--- src/rtl/sum_accumulator_pkg.sv ---
// sum_accumulator_pkg
// Shared types and constants for the sum accumulator block:
//   state_t - block FSM states (ACCUM collecting, HOLD result pending)
//   CNT_W   - width of the sample counter and of out_count (covers count up to 256)
//   clog2   - constant function used for elaboration-time parameter checks
package sum_accumulator_pkg;

    typedef enum logic {
        ACCUM = 1'b0,
        HOLD  = 1'b1
    } state_t;

    localparam int CNT_W = 9;

    // Ceiling log2; clog2(1) == 0.
    function automatic int clog2(input int value);
        int r;
        r = 0;
        for (int v = value - 1; v > 0; v = v >> 1) begin
            r = r + 1;
        end
        return r;
    endfunction

endpackage

--- src/rtl/sat_add.sv ---
// sat_add
// Combinational unsigned add of an a_width-bit operand onto an s_width-bit
// running value. The operand is zero-extended; if the true sum does not fit
// in s_width bits the result clamps to all-ones and sat is raised.
// Ports:
//   a   [s_width-1:0] running value (accumulator)
//   b   [a_width-1:0] operand to add
//   sum [s_width-1:0] clamped sum
//   sat               the addition overflowed s_width bits
module sat_add #(
    parameter int a_width = 33,
    parameter int s_width = 35
) (
    input  logic [s_width-1:0] a,
    input  logic [a_width-1:0] b,
    output logic [s_width-1:0] sum,
    output logic               sat
);

    logic [s_width:0] raw;

    // One guard bit above the result width catches the carry out.
    assign raw = {1'b0, a} + {{(s_width + 1 - a_width){1'b0}}, b};
    assign sat = raw[s_width];
    assign sum = sat ? {s_width{1'b1}} : raw[s_width-1:0];

endmodule

--- src/rtl/sum_accumulator.sv ---
// sum_accumulator
// Accumulates blocks of `count` consecutive unsigned samples from the
// registered adder into one saturating sum, and hands each block result
// downstream on a valid/ready handshake with its sample count and a sticky
// saturation flag. A flush pulse closes a partial block early.
// Ports:
//   clk, rst             clock, asynchronous active-high reset
//   in_valid / in_ready  sample handshake, Y_in [width:0] the sample
//   flush                close the current partial block
//   out_valid/out_ready  result handshake
//   out_sum [acc_width-1:0], out_count [8:0], out_sat  block result
module sum_accumulator
    import sum_accumulator_pkg::*;
#(
    parameter int width     = 32,
    parameter int count     = 4,
    parameter int acc_width = width + 3
) (
    input  logic                 clk,
    input  logic                 rst,
    input  logic                 in_valid,
    output logic                 in_ready,
    input  logic [width:0]       Y_in,
    input  logic                 flush,
    output logic                 out_valid,
    input  logic                 out_ready,
    output logic [acc_width-1:0] out_sum,
    output logic [CNT_W-1:0]     out_count,
    output logic                 out_sat
);

    if (count < 1 || count > 256 || clog2(count + 1) > CNT_W || acc_width < width + 1) begin : g_param_err
        $error("sum_accumulator: illegal count or acc_width");
    end

    localparam logic [CNT_W-1:0] LAST = CNT_W'(count - 1);

    state_t               state_reg;
    logic [acc_width-1:0] acc_reg;
    logic [CNT_W-1:0]     cnt_reg;
    logic                 sat_reg;
    logic                 out_valid_reg;
    logic [acc_width-1:0] out_sum_reg;
    logic [CNT_W-1:0]     out_count_reg;
    logic                 out_sat_reg;

    logic [acc_width-1:0] add_sum;
    logic                 add_sat;
    logic                 accept;
    logic                 close_now;
    logic                 flush_only;

    sat_add #(
        .a_width(width + 1),
        .s_width(acc_width)
    ) u_add (
        .a  (acc_reg),
        .b  (Y_in),
        .sum(add_sum),
        .sat(add_sat)
    );

    // In HOLD a sample can only enter in the cycle the pending result leaves.
    // Held low during reset so the first ready cycle follows reset release.
    assign in_ready = !rst && ((state_reg == ACCUM) || out_ready);
    assign accept   = in_valid && in_ready;

    // The accumulator is empty in HOLD (cleared at close), so a sample taken
    // there starts a fresh block through the same adder path; with
    // count == 1 (LAST == 0) or flush it closes again at once.
    assign close_now  = accept && ((cnt_reg == LAST) || flush);
    assign flush_only = !accept && flush && (state_reg == ACCUM) && (cnt_reg != '0);

    always_ff @(posedge clk or posedge rst) begin
        if (rst) begin
            state_reg     <= ACCUM;
            acc_reg       <= '0;
            cnt_reg       <= '0;
            sat_reg       <= 1'b0;
            out_valid_reg <= 1'b0;
            out_sum_reg   <= '0;
            out_count_reg <= '0;
            out_sat_reg   <= 1'b0;
        end else if (close_now) begin
            out_sum_reg   <= add_sum;
            out_count_reg <= cnt_reg + CNT_W'(1);
            out_sat_reg   <= sat_reg | add_sat;
            out_valid_reg <= 1'b1;
            acc_reg       <= '0;
            cnt_reg       <= '0;
            sat_reg       <= 1'b0;
            state_reg     <= HOLD;
        end else if (accept) begin
            acc_reg       <= add_sum;
            cnt_reg       <= cnt_reg + CNT_W'(1);
            sat_reg       <= sat_reg | add_sat;
            out_valid_reg <= 1'b0;
            state_reg     <= ACCUM;
        end else if (flush_only) begin
            out_sum_reg   <= acc_reg;
            out_count_reg <= cnt_reg;
            out_sat_reg   <= sat_reg;
            out_valid_reg <= 1'b1;
            acc_reg       <= '0;
            cnt_reg       <= '0;
            sat_reg       <= 1'b0;
            state_reg     <= HOLD;
        end else if ((state_reg == HOLD) && out_ready) begin
            out_valid_reg <= 1'b0;
            state_reg     <= ACCUM;
        end
    end

    assign out_valid = out_valid_reg;
    assign out_sum   = out_sum_reg;
    assign out_count = out_count_reg;
    assign out_sat   = out_sat_reg;

endmodule
--- config.mk ---
export PLATFORM = ihp-sg13g2
export DESIGN_NAME = sum_accumulator
export DESIGN_NICKNAME = d
export VERILOG_FILES = /design/src/rtl/sum_accumulator_pkg.sv /design/src/rtl/sat_add.sv /design/src/rtl/sum_accumulator.sv
export SDC_FILE = /design/constraint.sdc
export NUM_CORES = 1
export LEC_CHECK = 0
export ABC_AREA = 0
export BUFFER_PORTS_ARGS = -buffer_cell sg13g2_buf_2
export CAP_MARGIN = 10
export CORE_UTILIZATION = 30
export CTS_CLUSTER_DIAMETER = 40
export DETAILED_ROUTE_END_ITERATION = 12
export PLACE_DENSITY = 0.5
export SLEW_MARGIN = 40
export SYNTH_ARGS = -nofsm -noshare
export SYNTH_HDL_FRONTEND = slang
export SYNTH_HIERARCHICAL = 1
export SYNTH_SLANG_ARGS = --single-unit
--- constraint.sdc ---
create_clock -name clk -period 5.1 [get_ports clk]
set_input_delay 0.765 -clock clk [delete_from_list [all_inputs] [get_ports clk]]
set_output_delay 0.765 -clock clk [all_outputs]
set_load 0.02 [all_outputs]
==> run_results.csv, run 1 <==
group,metric,value,unit
outcome,status,"finished with violations",
routing,dr_total_vias,5346,
outcome,violations,"max-fanout violations",
clock_network,clk_latency,0.30,ns
critical_path,r2r_slack,2.40,ns
routing,vias_per_cell,6.08,
yosys,yosysTopAreaCell,"dfrbpq_1",
critical_path,crit_fanout,8,
critical_path,start_kind,"primary input",
floorplanning,die_w,227,µm
critical_path,r2r-end,"acc_reg[10]$_DFFE_PP0P_",
routing,first_pass_iters,4,
timing,timing.slew.headroom,84.7,%
timing,fin_setup_tns,0,ns
layout,final_cells,879,
clock_network,cts_resized,0,
routing,wire_per_inst,27.0,µm
power,p_total,3250,µW
floorplanning,start_util,30.6,%
timing,clock_skew,0.00418,ns
layout,utilization,34.3,%
clock_network,numCtsBuffers,17,
timing,finalSetupViolCount,0,
yosys,yosys.cell_types.count,37,
global_route,overflow,0,
placed_design,hpwlAfterDp,18600,µm
global_route,grt_usage,6.26,%
routing,dr_wl_metal3,10800,µm
routing,drt-initial-drc-count,152,
timing,slew_viol_final,0,
timing,max_freq,334,MHz
yosys,ys_warn_count,4,
critical_path,critPathKind,"in -> reg",
yosys,synth_nets,801,
critical_path,r2r_start,"acc_reg[0]$_DFFE_PP0P_",
yosys,synth_top_cell_area_share,40.3,%
hold_path,hold_depth,2,
clock_network,clock_sinks,91,
routing,ant_nets,0,
timing,post-route-min-period,3.00,ns
critical_path,arrival,3.18,ns
critical_path,end_kind,"flip-flop",
floorplanning,nWellTaps,0,
layout,finalNetCount,914,
hold_path,hold_path.class,"reg -> reg",
layout,diodes,0,
run,cap_violations,0,
routing,drc,0,
floorplanning,coreArea,36200,µm²
placed_design,dpl.cell_count,857,
power,p_leak,1.54,µW
clock_network,path_clk_slew,0.03,ns
yosys,synthTopCellsByArea,"dfrbpq_1 40%, o21ai_1 6.9%, a21o_1 6.3%, and2_1 4.7%, xnor2_1 4.6%",
layout,fill_cells,2424,
timing,worstMarginPinSlew,0.384,ns
routing,metal2Wirelength,12700,µm
clock_network,cts_buffer_depth,2,
floorplanning,die_y,227,µm
timing,period_share,58.8,%
timing,hold_violations,0,
yosys,netlist_instances,763,
clock_network,cts_setup_buffers,0,
timing,whs,0.287,ns
global_route,grt_pass1_wl,37500,µm
hold_path,whs_endpoint,"sat_reg$_DFFE_PP0P_",
clock_network,cts_tree,"done",
yosys,yosysSeqAreaShare,40.3,%
placed_design,gp_congestion,0.483,
global_route,grt_pass1_vias,5704,
hold_path,hp-start,"sat_reg$_DFFE_PP0P_",
clock_network,cts_htree_levels,4,
clock_network,postCtsHoldBufs,0,
critical_path,required,5.28,ns
layout,area_growth,12.1,%
clock_network,clk_root_buffer_cell,"buf_8",
placed_design,port_buffers,84,
yosys,syn_area,11100,µm²
global_route,antenna_found_initial,0,
routing,routed_wl,23800,µm
timing,rsz0062_at_grt,"no",
yosys,ys_seq_elements,91,
power,vdd_ir_drop_max,4320,µV
floorplanning,dieArea,51600,µm²
critical_path,r2r_cells,14,
routing,dr_wl_metal4,196,µm
global_route,grt_max_degree,17,
floorplanning,ios,85,
power,power_density,262,nW/µm²
floorplanning,rows,50,
layout,drive_gt1_share,12.4,%
yosys,syn_area_per_cell,14.5,µm²
timing,drv_fanout,1,
[critical path, stage by stage]
cell and delay (ns):
buf_2 0.08, a21oi_2 0.06, o21ai_1 0.11, a221oi_1 0.27, or3_2 0.20, nand3_1 0.17
a221oi_1 0.28, or4_2 0.20, nand4_1 0.14, nand4_1 0.18, buf_1 0.19, buf_1 0.23
nand2_1 0.11, and2_1 0.09, a21o_1 0.10
[area by class of cell]
cell class	instances	area [µm²]	share of cell area, %
inverters	69	376	3.03
flip-flops and latches	91	4460	35.9
clock buffers	17	749	6.04
multi-input cells	559	5650	45.5
clock inverters	5	27.2	0.219
repair buffers	138	1150	9.29
[power by group]
part | switching [µW] | internal (µW)
Combinational | 600 | 458
Clock | 228 | 472
Sequential | 150 | 1340
Total | 979 | 2270
[worst max-delay path by stage]
| stage | from | to | slack [ns] | cells after the start |
|---|---|---|---|---|
| floorplan | Y_in[15] | acc_reg[28]$_DFFE_PP0P_ | 2.54 | 14 |
| global placement | Y_in[0] | acc_reg[12]$_DFFE_PP0P_ | 1.84 | 15 |
| detailed placement | Y_in[0] | acc_reg[12]$_DFFE_PP0P_ | 1.77 | 15 |
| CTS | Y_in[0] | acc_reg[9]$_DFFE_PP0P_ | 2.10 | 15 |
| global route | Y_in[0] | acc_reg[12]$_DFFE_PP0P_ | 1.83 | 15 |
| finish | Y_in[0] | acc_reg[10]$_DFFE_PP0P_ | 2.10 | 15 |
[metrics by stage]
stage                     area [µm²]  setup WS, ns
after CTS                      12400          2.10
after detailed placement       11600          1.77
after floorplan                11100          2.54
after global placement         11600          1.84
final                          12400          2.10
after global routing           12400          1.83
[logic make-up (layout without fill, tap and decap cells)]
family,after synthesis,after routing,share of synthesized area [%]
simple gates,269,269,21.3
compound gates,235,235,22.4
buf+inv,113,229,8.72
flops,91,91,40.3
xor+xnor,52,52,6.82
mux,3,3,0.492
[routing by layer]
| metal | vias up | global-route usage, % | part of all wire, % |
|---|---|---|---|
| Metal5 | - | 0 | 0 |
| Metal2 | 2395 | 15.1 | 54 |
| Metal3 | 43 | 10.3 | 46 |
| Metal4 | 0 | 0 | 0.82 |
| Metal1 | 2908 | - | - |
[cells in the mapped netlist, drive strengths merged]
cell	n
nand4	6
dfrbpq	91
xnor2	35
and4	3
nor3	17
a221oi	13
nor2	54
a21o	55
nand3	19
or3	5
nor4	3
buf	44
nand2b	8
or2	10
nand3b	3
xor2	17
or4	3
nor2b	7
and2	57
nand2	66
mux2	3
inv	69
a22oi	44
a21oi	39
and3	8
o21ai	84
[layout by cell type (no fill, tap or decap), types with 2 or more instances in the layout]
cell type,n
dfrbpq_1,91
o21ai_1,84
buf_2,84
inv_1,74
nand2_1,65
and2_1,57
a21o_1,55
buf_1,54
nor2_1,53
a22oi_1,44
a21oi_1,38
xnor2_1,35
nand3_1,19
nor3_1,17
xor2_1,17
buf_16,16
a221oi_1,13
or2_1,9
nand2b_1,8
and3_1,8
nor2b_1,7
nand4_1,6
or3_1,4
nand3b_1,3
mux2_1,3
and4_1,3
nor4_1,2
or4_2,2
(Power assumes the default switching activity.)
==> inputs of run 2 (changes only) <==
clock period = 3.15 ns   (was 5.1 ns; I/O delays follow)
==> run 2 against run 1 <==
The run still ends with max-fanout violations unresolved. Worst hold slack worse by 0.0016 ns. Wire length is 1.8% lower. Clock power is 61% higher. Register-to-register slack worse by 1.8 ns. Cell count is 0.11% higher. Critical path depth is 1 lower. Power is 62% higher. Sequential power is 62% higher. Core utilization is 0.080 points higher. Clock skew is 0.0015 ns higher. Sequential share of layout area is 0.084 points lower. Count of clock-buffer cells in the layout stayed put.
==> run_results.csv, run 2 (same netlist as run 1, synthesis figures left out) <==
group,metric,value,unit
timing,max_freq,388,MHz
clock_network,postCtsHoldBufs,0,
routing,vias_per_cell,6.20,
floorplanning,coreArea,36200,µm²
floorplanning,ios,85,
clock_network,clk_root_buffer_cell,"buf_8",
critical_path,arrival,2.76,ns
layout,final_common_cell,"dfrbpq_1",
routing,drt-initial-drc-count,161,
clock_network,path_clk_slew,0.03,ns
clock_network,cts_setup_buffers,0,
global_route,antenna_found_initial,0,
layout,diodes,0,
clock_network,clock_sinks,91,
critical_path,start_kind,"flip-flop",
layout,final_cell_mix,"91 x dfrbpq_1, 87 x buf_2, 84 x o21ai_1",
floorplanning,rows,50,
placed_design,hpwlAfterDp,18500,µm
layout,fill_cells,2400,
critical_path,crit_fanout,8,
power,internal_power,3680,µW
critical_path,path_cells,"a21oi_2 -> o21ai_1 -> a221oi_1 -> or3_2 -> nand3_1 -> a221oi_1 -> or4_2 -> nand4_1 -> nand4_1 -> buf_8 -> buf_2 -> o21ai_1 -> and2_1 -> a21o_1",
global_route,grt_usage,6.14,%
critical_path,required,3.33,ns
routing,ant_nets,0,
floorplanning,nWellTaps,0,
timing,finalSetupViolCount,0,
power,vdd_ir_drop_max,4610,µV
layout,design_area,12400,µm²
timing,rsz0062_at_grt,"no",
power,p_total,5260,µW
power,pwr-share-seq,46.0,%
placed_design,port_buffers,84,
routing,dr_total_vias,5458,
clock_network,clk_latency,0.30,ns
run,cap_violations,0,
routing,wire_per_inst,26.5,µm
global_route,metal4_usage,0,%
timing,drv_fanout,1,
layout,utilization,34.4,%
floorplanning,die_w,227,µm
power,p_leak,1.54,µW
power,switching_share,30.1,%
timing,worstMarginPinSlew,0.466,ns
critical_path,slowest_stage,"nand4_1",
global_route,grt_pass1_vias,5644,
timing,period_share,81.9,%
power,power_density,423,nW/µm²
outcome,status,"finished with violations",
critical_path,max_stage_delay,0.41,ns
placed_design,placed_area,11700,µm²
power,p_sw,1580,µW
timing,post-route-min-period,2.58,ns
global_route,busiest_layer,"Metal2",
layout,area_growth,12.4,%
placed_design,gp_congestion,0.484,
global_route,grtUsagemetal3,10.4,%
layout,drive_gt1_share,12.8,%
clock_network,cts_resized,0,
routing,first_pass_iters,4,
timing,whs,0.285,ns
global_route,overflow,0,
hold_path,hold_path.class,"reg -> reg",
layout,finalNetCount,915,
power,p_clk_share,21.5,%
clock_network,cts_tree,"done",
global_route,grt_util_metal2,14.6,%
critical_path,end_kind,"flip-flop",
timing,timing.slew.headroom,81.4,%
timing,clock_skew,0.00567,ns
clock_network,cts_htree_levels,4,
routing,drc,0,
timing,hold_violations,0,
global_route,grt_max_degree,17,
clock_network,numCtsBuffers,17,
floorplanning,dieArea,51600,µm²
outcome,violations,"max-fanout violations",
routing,routed_wl,23300,µm
critical_path,critPathKind,"reg -> reg",
clock_network,cts_buffer_depth,2,
floorplanning,die_y,227,µm
timing,fin_setup_tns,0,ns
global_route,grt_pass1_wl,36800,µm
floorplanning,start_util,30.6,%
power,pwr-share-comb,32.5,%
timing,slew_viol_final,0,
run 2: changes by cell type in the layout (fill, tap and decap cells not counted):
cell | previous run | this run
buf_8 | 1 | 2
buf_1 | 54 | 51
buf_2 | 84 | 87
run 2: cell type report:
cell class              instances  area [µm²]  share of cell area (%)
clock buffers                  17         749                    6.02
clock inverters                 5        27.2                   0.219
inverters                      69         376                    3.02
multi-input cells             559        5650                    45.4
flip-flops and latches         91        4460                    35.8
repair buffers                139        1180                    9.51
run 2: critical path, delay by kind of cell, from the launching register on:
kind	cells	cell delay (ns)
and+or+nand+nor	6	1.21
AOI/OAI and AO/OA	6	0.69
buffers and inverters	2	0.31
DFF	1	0.24
run 2: metrics by stage:
step	setup slack [ns]	cells
finish	0.571	880
global placement	0.337	858
floorplan	0.883	763
CTS	0.519	880
global route	0.321	880
detailed placement	0.252	858
run 2: power by group through the flow:
stage | sequential (µW) | clock (µW) | combinational [µW]
after detailed placement | 2440 | 0 | 1730
final | 2420 | 1130 | 1710
after global routing | 2470 | 1200 | 1920
after CTS | 2430 | 1160 | 1730
after floorplan | 2510 | 0 | 1140
after global placement | 2450 | 0 | 1720
run 2: final timing paths:
kind,endpoint,depth (start not counted),startpoint,slack [ns]
max,acc_reg[18]$_DFFE_PP0P_,14,acc_reg[0]$_DFFE_PP0P_,0.57
min,sat_reg$_DFFE_PP0P_,2,sat_reg$_DFFE_PP0P_,0.28
max reg2reg,acc_reg[18]$_DFFE_PP0P_,14,acc_reg[0]$_DFFE_PP0P_,0.57
min reg2reg,sat_reg$_DFFE_PP0P_,2,sat_reg$_DFFE_PP0P_,0.28
max in group asynchronous,acc_reg[24]$_DFFE_PP0P_,5,rst,1.86
min in group asynchronous,cnt_reg[8]$_DFFE_PP0P_,2,rst,0.55
run 2: routing by layer:
layer	up-vias	wire length (µm)
Metal1	2908	-
Metal2	2498	12200
Metal3	50	10900
Metal4	2	270
Metal5	-	21
==> inputs of run 3 (changes only) <==
clock period = 2.4 ns   (was 3.15 ns; I/O delays follow)
==> run 3 against run 2 <==
The flow still finishes with violations (max-fanout violations). Sequential power grew 32%. Critical endpoint is now out_sum[23]$_DFFE_PP0P_. Core utilization grew 0.73 points. Largest power group unchanged. First-iteration DRC count grew 16%. Non-clock buffer count grew 26. Largest cell class unchanged. Clock skew grew 0.0050 ns. Highest routed layer unchanged.
==> run_results.csv, run 3 (same netlist as run 1, synthesis figures left out) <==
group,metric,value,unit
floorplanning,die_y,227,µm
power,vdd_ir_drop_max,11300,µV
layout,finalNetCount,941,
clock_network,numCtsBuffers,17,
clock_network,postCtsHoldBufs,0,
routing,wire_per_inst,26.9,µm
timing,max_freq,465,MHz
floorplanning,rows,50,
timing,post-route-min-period,2.15,ns
layout,final_cells,906,
timing,clock_skew,0.0106,ns
clock_network,cts_buffer_depth,2,
layout,utilization,35.1,%
clock_network,clock_sinks,91,
clock_network,cts_htree_levels,4,
timing,rsz0062_at_grt,"no",
floorplanning,coreArea,36200,µm²
critical_path,path_cells,"a21o_1 -> a221oi_1 -> nor2_1 -> a21oi_1 -> nand3_1 -> a221oi_1 -> or4_2 -> nand4_1 -> nand4_1 -> buf_8 -> buf_2 -> nand3_1 -> a22oi_1 -> o21ai_1",
floorplanning,die_w,227,µm
layout,multi_input_area,5650,µm²
layout,final_common_cell,"buf_2",
routing,first_pass_iters,4,
critical_path,required,2.58,ns
timing,fin_ws,0.251,ns
routing,vias_per_cell,6.10,
global_route,grt_usage,6.41,%
critical_path,worst-path-buf-inv,2,
critical_path,cp_top_family,"compound AO/OA/AOI/OAI gates",
floorplanning,ios,85,
floorplanning,nWellTaps,0,
layout,area_growth,14.8,%
placed_design,gp_congestion,0.486,
global_route,grt_pass1_wl,38200,µm
critical_path,start_kind,"flip-flop",
clock_network,clk_latency,0.30,ns
critical_path,max_stage_delay,0.23,ns
timing,slew_viol_final,0,
timing,whs,0.281,ns
floorplanning,dieArea,51600,µm²
power,power_density,550,nW/µm²
placed_design,pre_cts_slack,-0.00426,ns
global_route,antenna_found_initial,0,
critical_path,slowest_stage,"dfrbpq_1",
critical_path,critPathKind,"reg -> reg",
routing,dr_total_vias,5529,
outcome,status,"finished with violations",
routing,drt-initial-drc-count,187,
layout,final_cell_mix,"94 x buf_2, 91 x dfrbpq_1, 84 x o21ai_1",
timing,finalSetupViolCount,0,
routing,drc,0,
critical_path,end_kind,"flip-flop",
timing,drv_fanout,1,
placed_design,dpl.cell_count,881,
floorplanning,start_util,30.6,%
routing,routed_wl,24400,µm
clock_network,path_clk_slew,0.03,ns
placed_design,hpwlAfterDp,19100,µm
timing,period_share,89.6,%
layout,design_area,12700,µm²
layout,drive_gt1_share,13.8,%
hold_path,hold_path.class,"reg -> reg",
layout,register_area,4460,µm²
global_route,grt_pass1_vias,5795,
outcome,violations,"max-fanout violations",
layout,diodes,0,
clock_network,clk_root_buffer_cell,"buf_8",
clock_network,cts_tree,"done",
timing,hold_violations,0,
critical_path,arrival,2.33,ns
critical_path,crit_fanout,8,
critical_path,r2r_slack,0.25,ns
clock_network,cts_resized,0,
layout,fill_cells,2405,
global_route,overflow,0,
global_route,grt_max_degree,17,
routing,ant_nets,0,
run,cap_violations,0,
timing,timing.slew.headroom,77.8,%
power,p_leak,1.52,µW
timing,worstMarginPinSlew,0.557,ns
placed_design,placed_area,11900,µm²
placed_design,port_buffers,84,
[run 3: what timing repair did]
item / CTS / global route
setup buffers: 0 / 3
endpoints found under the setup margin: 0 / 24
hold endpoints to repair: 0 / 0
[run 3: stage by stage]
step | power [µW] | TNS [ns]
2_1_floorplan | 4790 | 0
3_3_place_gp | 5540 | 0
3_5_place_dp | 5540 | -0.00426
4_1_cts | 7070 | 0
5_1_grt | 7450 | 0
6_report | 6990 | 0
[run 3: area by class of cell]
| class | instances | area share (%) |
|---|---|---|
| clock buffer | 17 | 5.90 |
| clock inverter | 5 | 0.214 |
| inverter | 69 | 2.96 |
| multi-input combinational | 559 | 44.5 |
| sequential | 91 | 35.1 |
| timing repair buffer | 165 | 11.4 |
[run 3: where the power goes]
group,internal [µW],switching [µW],total (µW)
Combinational,1010,1290,2300
Sequential,2850,334,3190
Clock,1000,498,1500
[run 3: worst register-to-register path, delay by kind of cell, from the launching register on]
kind	cells	stage delay, ns
AOI/OAI and AO/OA	6	0.81
DFF	1	0.23
and+or+nand+nor	6	0.76
buffers and inverters	2	0.22
[run 3: path summary, 6_finish.rpt]
check,start,depth (start not counted),endpoint
setup / recovery,acc_reg[7]$_DFFE_PP0P_,14,out_sum[23]$_DFFE_PP0P_
hold / removal,sat_reg$_DFFE_PP0P_,2,sat_reg$_DFFE_PP0P_
setup reg to reg,acc_reg[7]$_DFFE_PP0P_,14,out_sum[23]$_DFFE_PP0P_
hold reg to reg,sat_reg$_DFFE_PP0P_,2,sat_reg$_DFFE_PP0P_
max in group asynchronous,rst,5,out_sum[24]$_DFFE_PP0P_
min in group asynchronous,rst,2,out_valid$_DFFE_PP0P_
[run 3: routing by layer]
metal	routed length (µm)	part of all wire [%]	GRT usage (%)
Metal5	44	0.18	0
Metal4	376	1.5	0
Metal3	11200	46	10.7
Metal2	12700	52	15.4
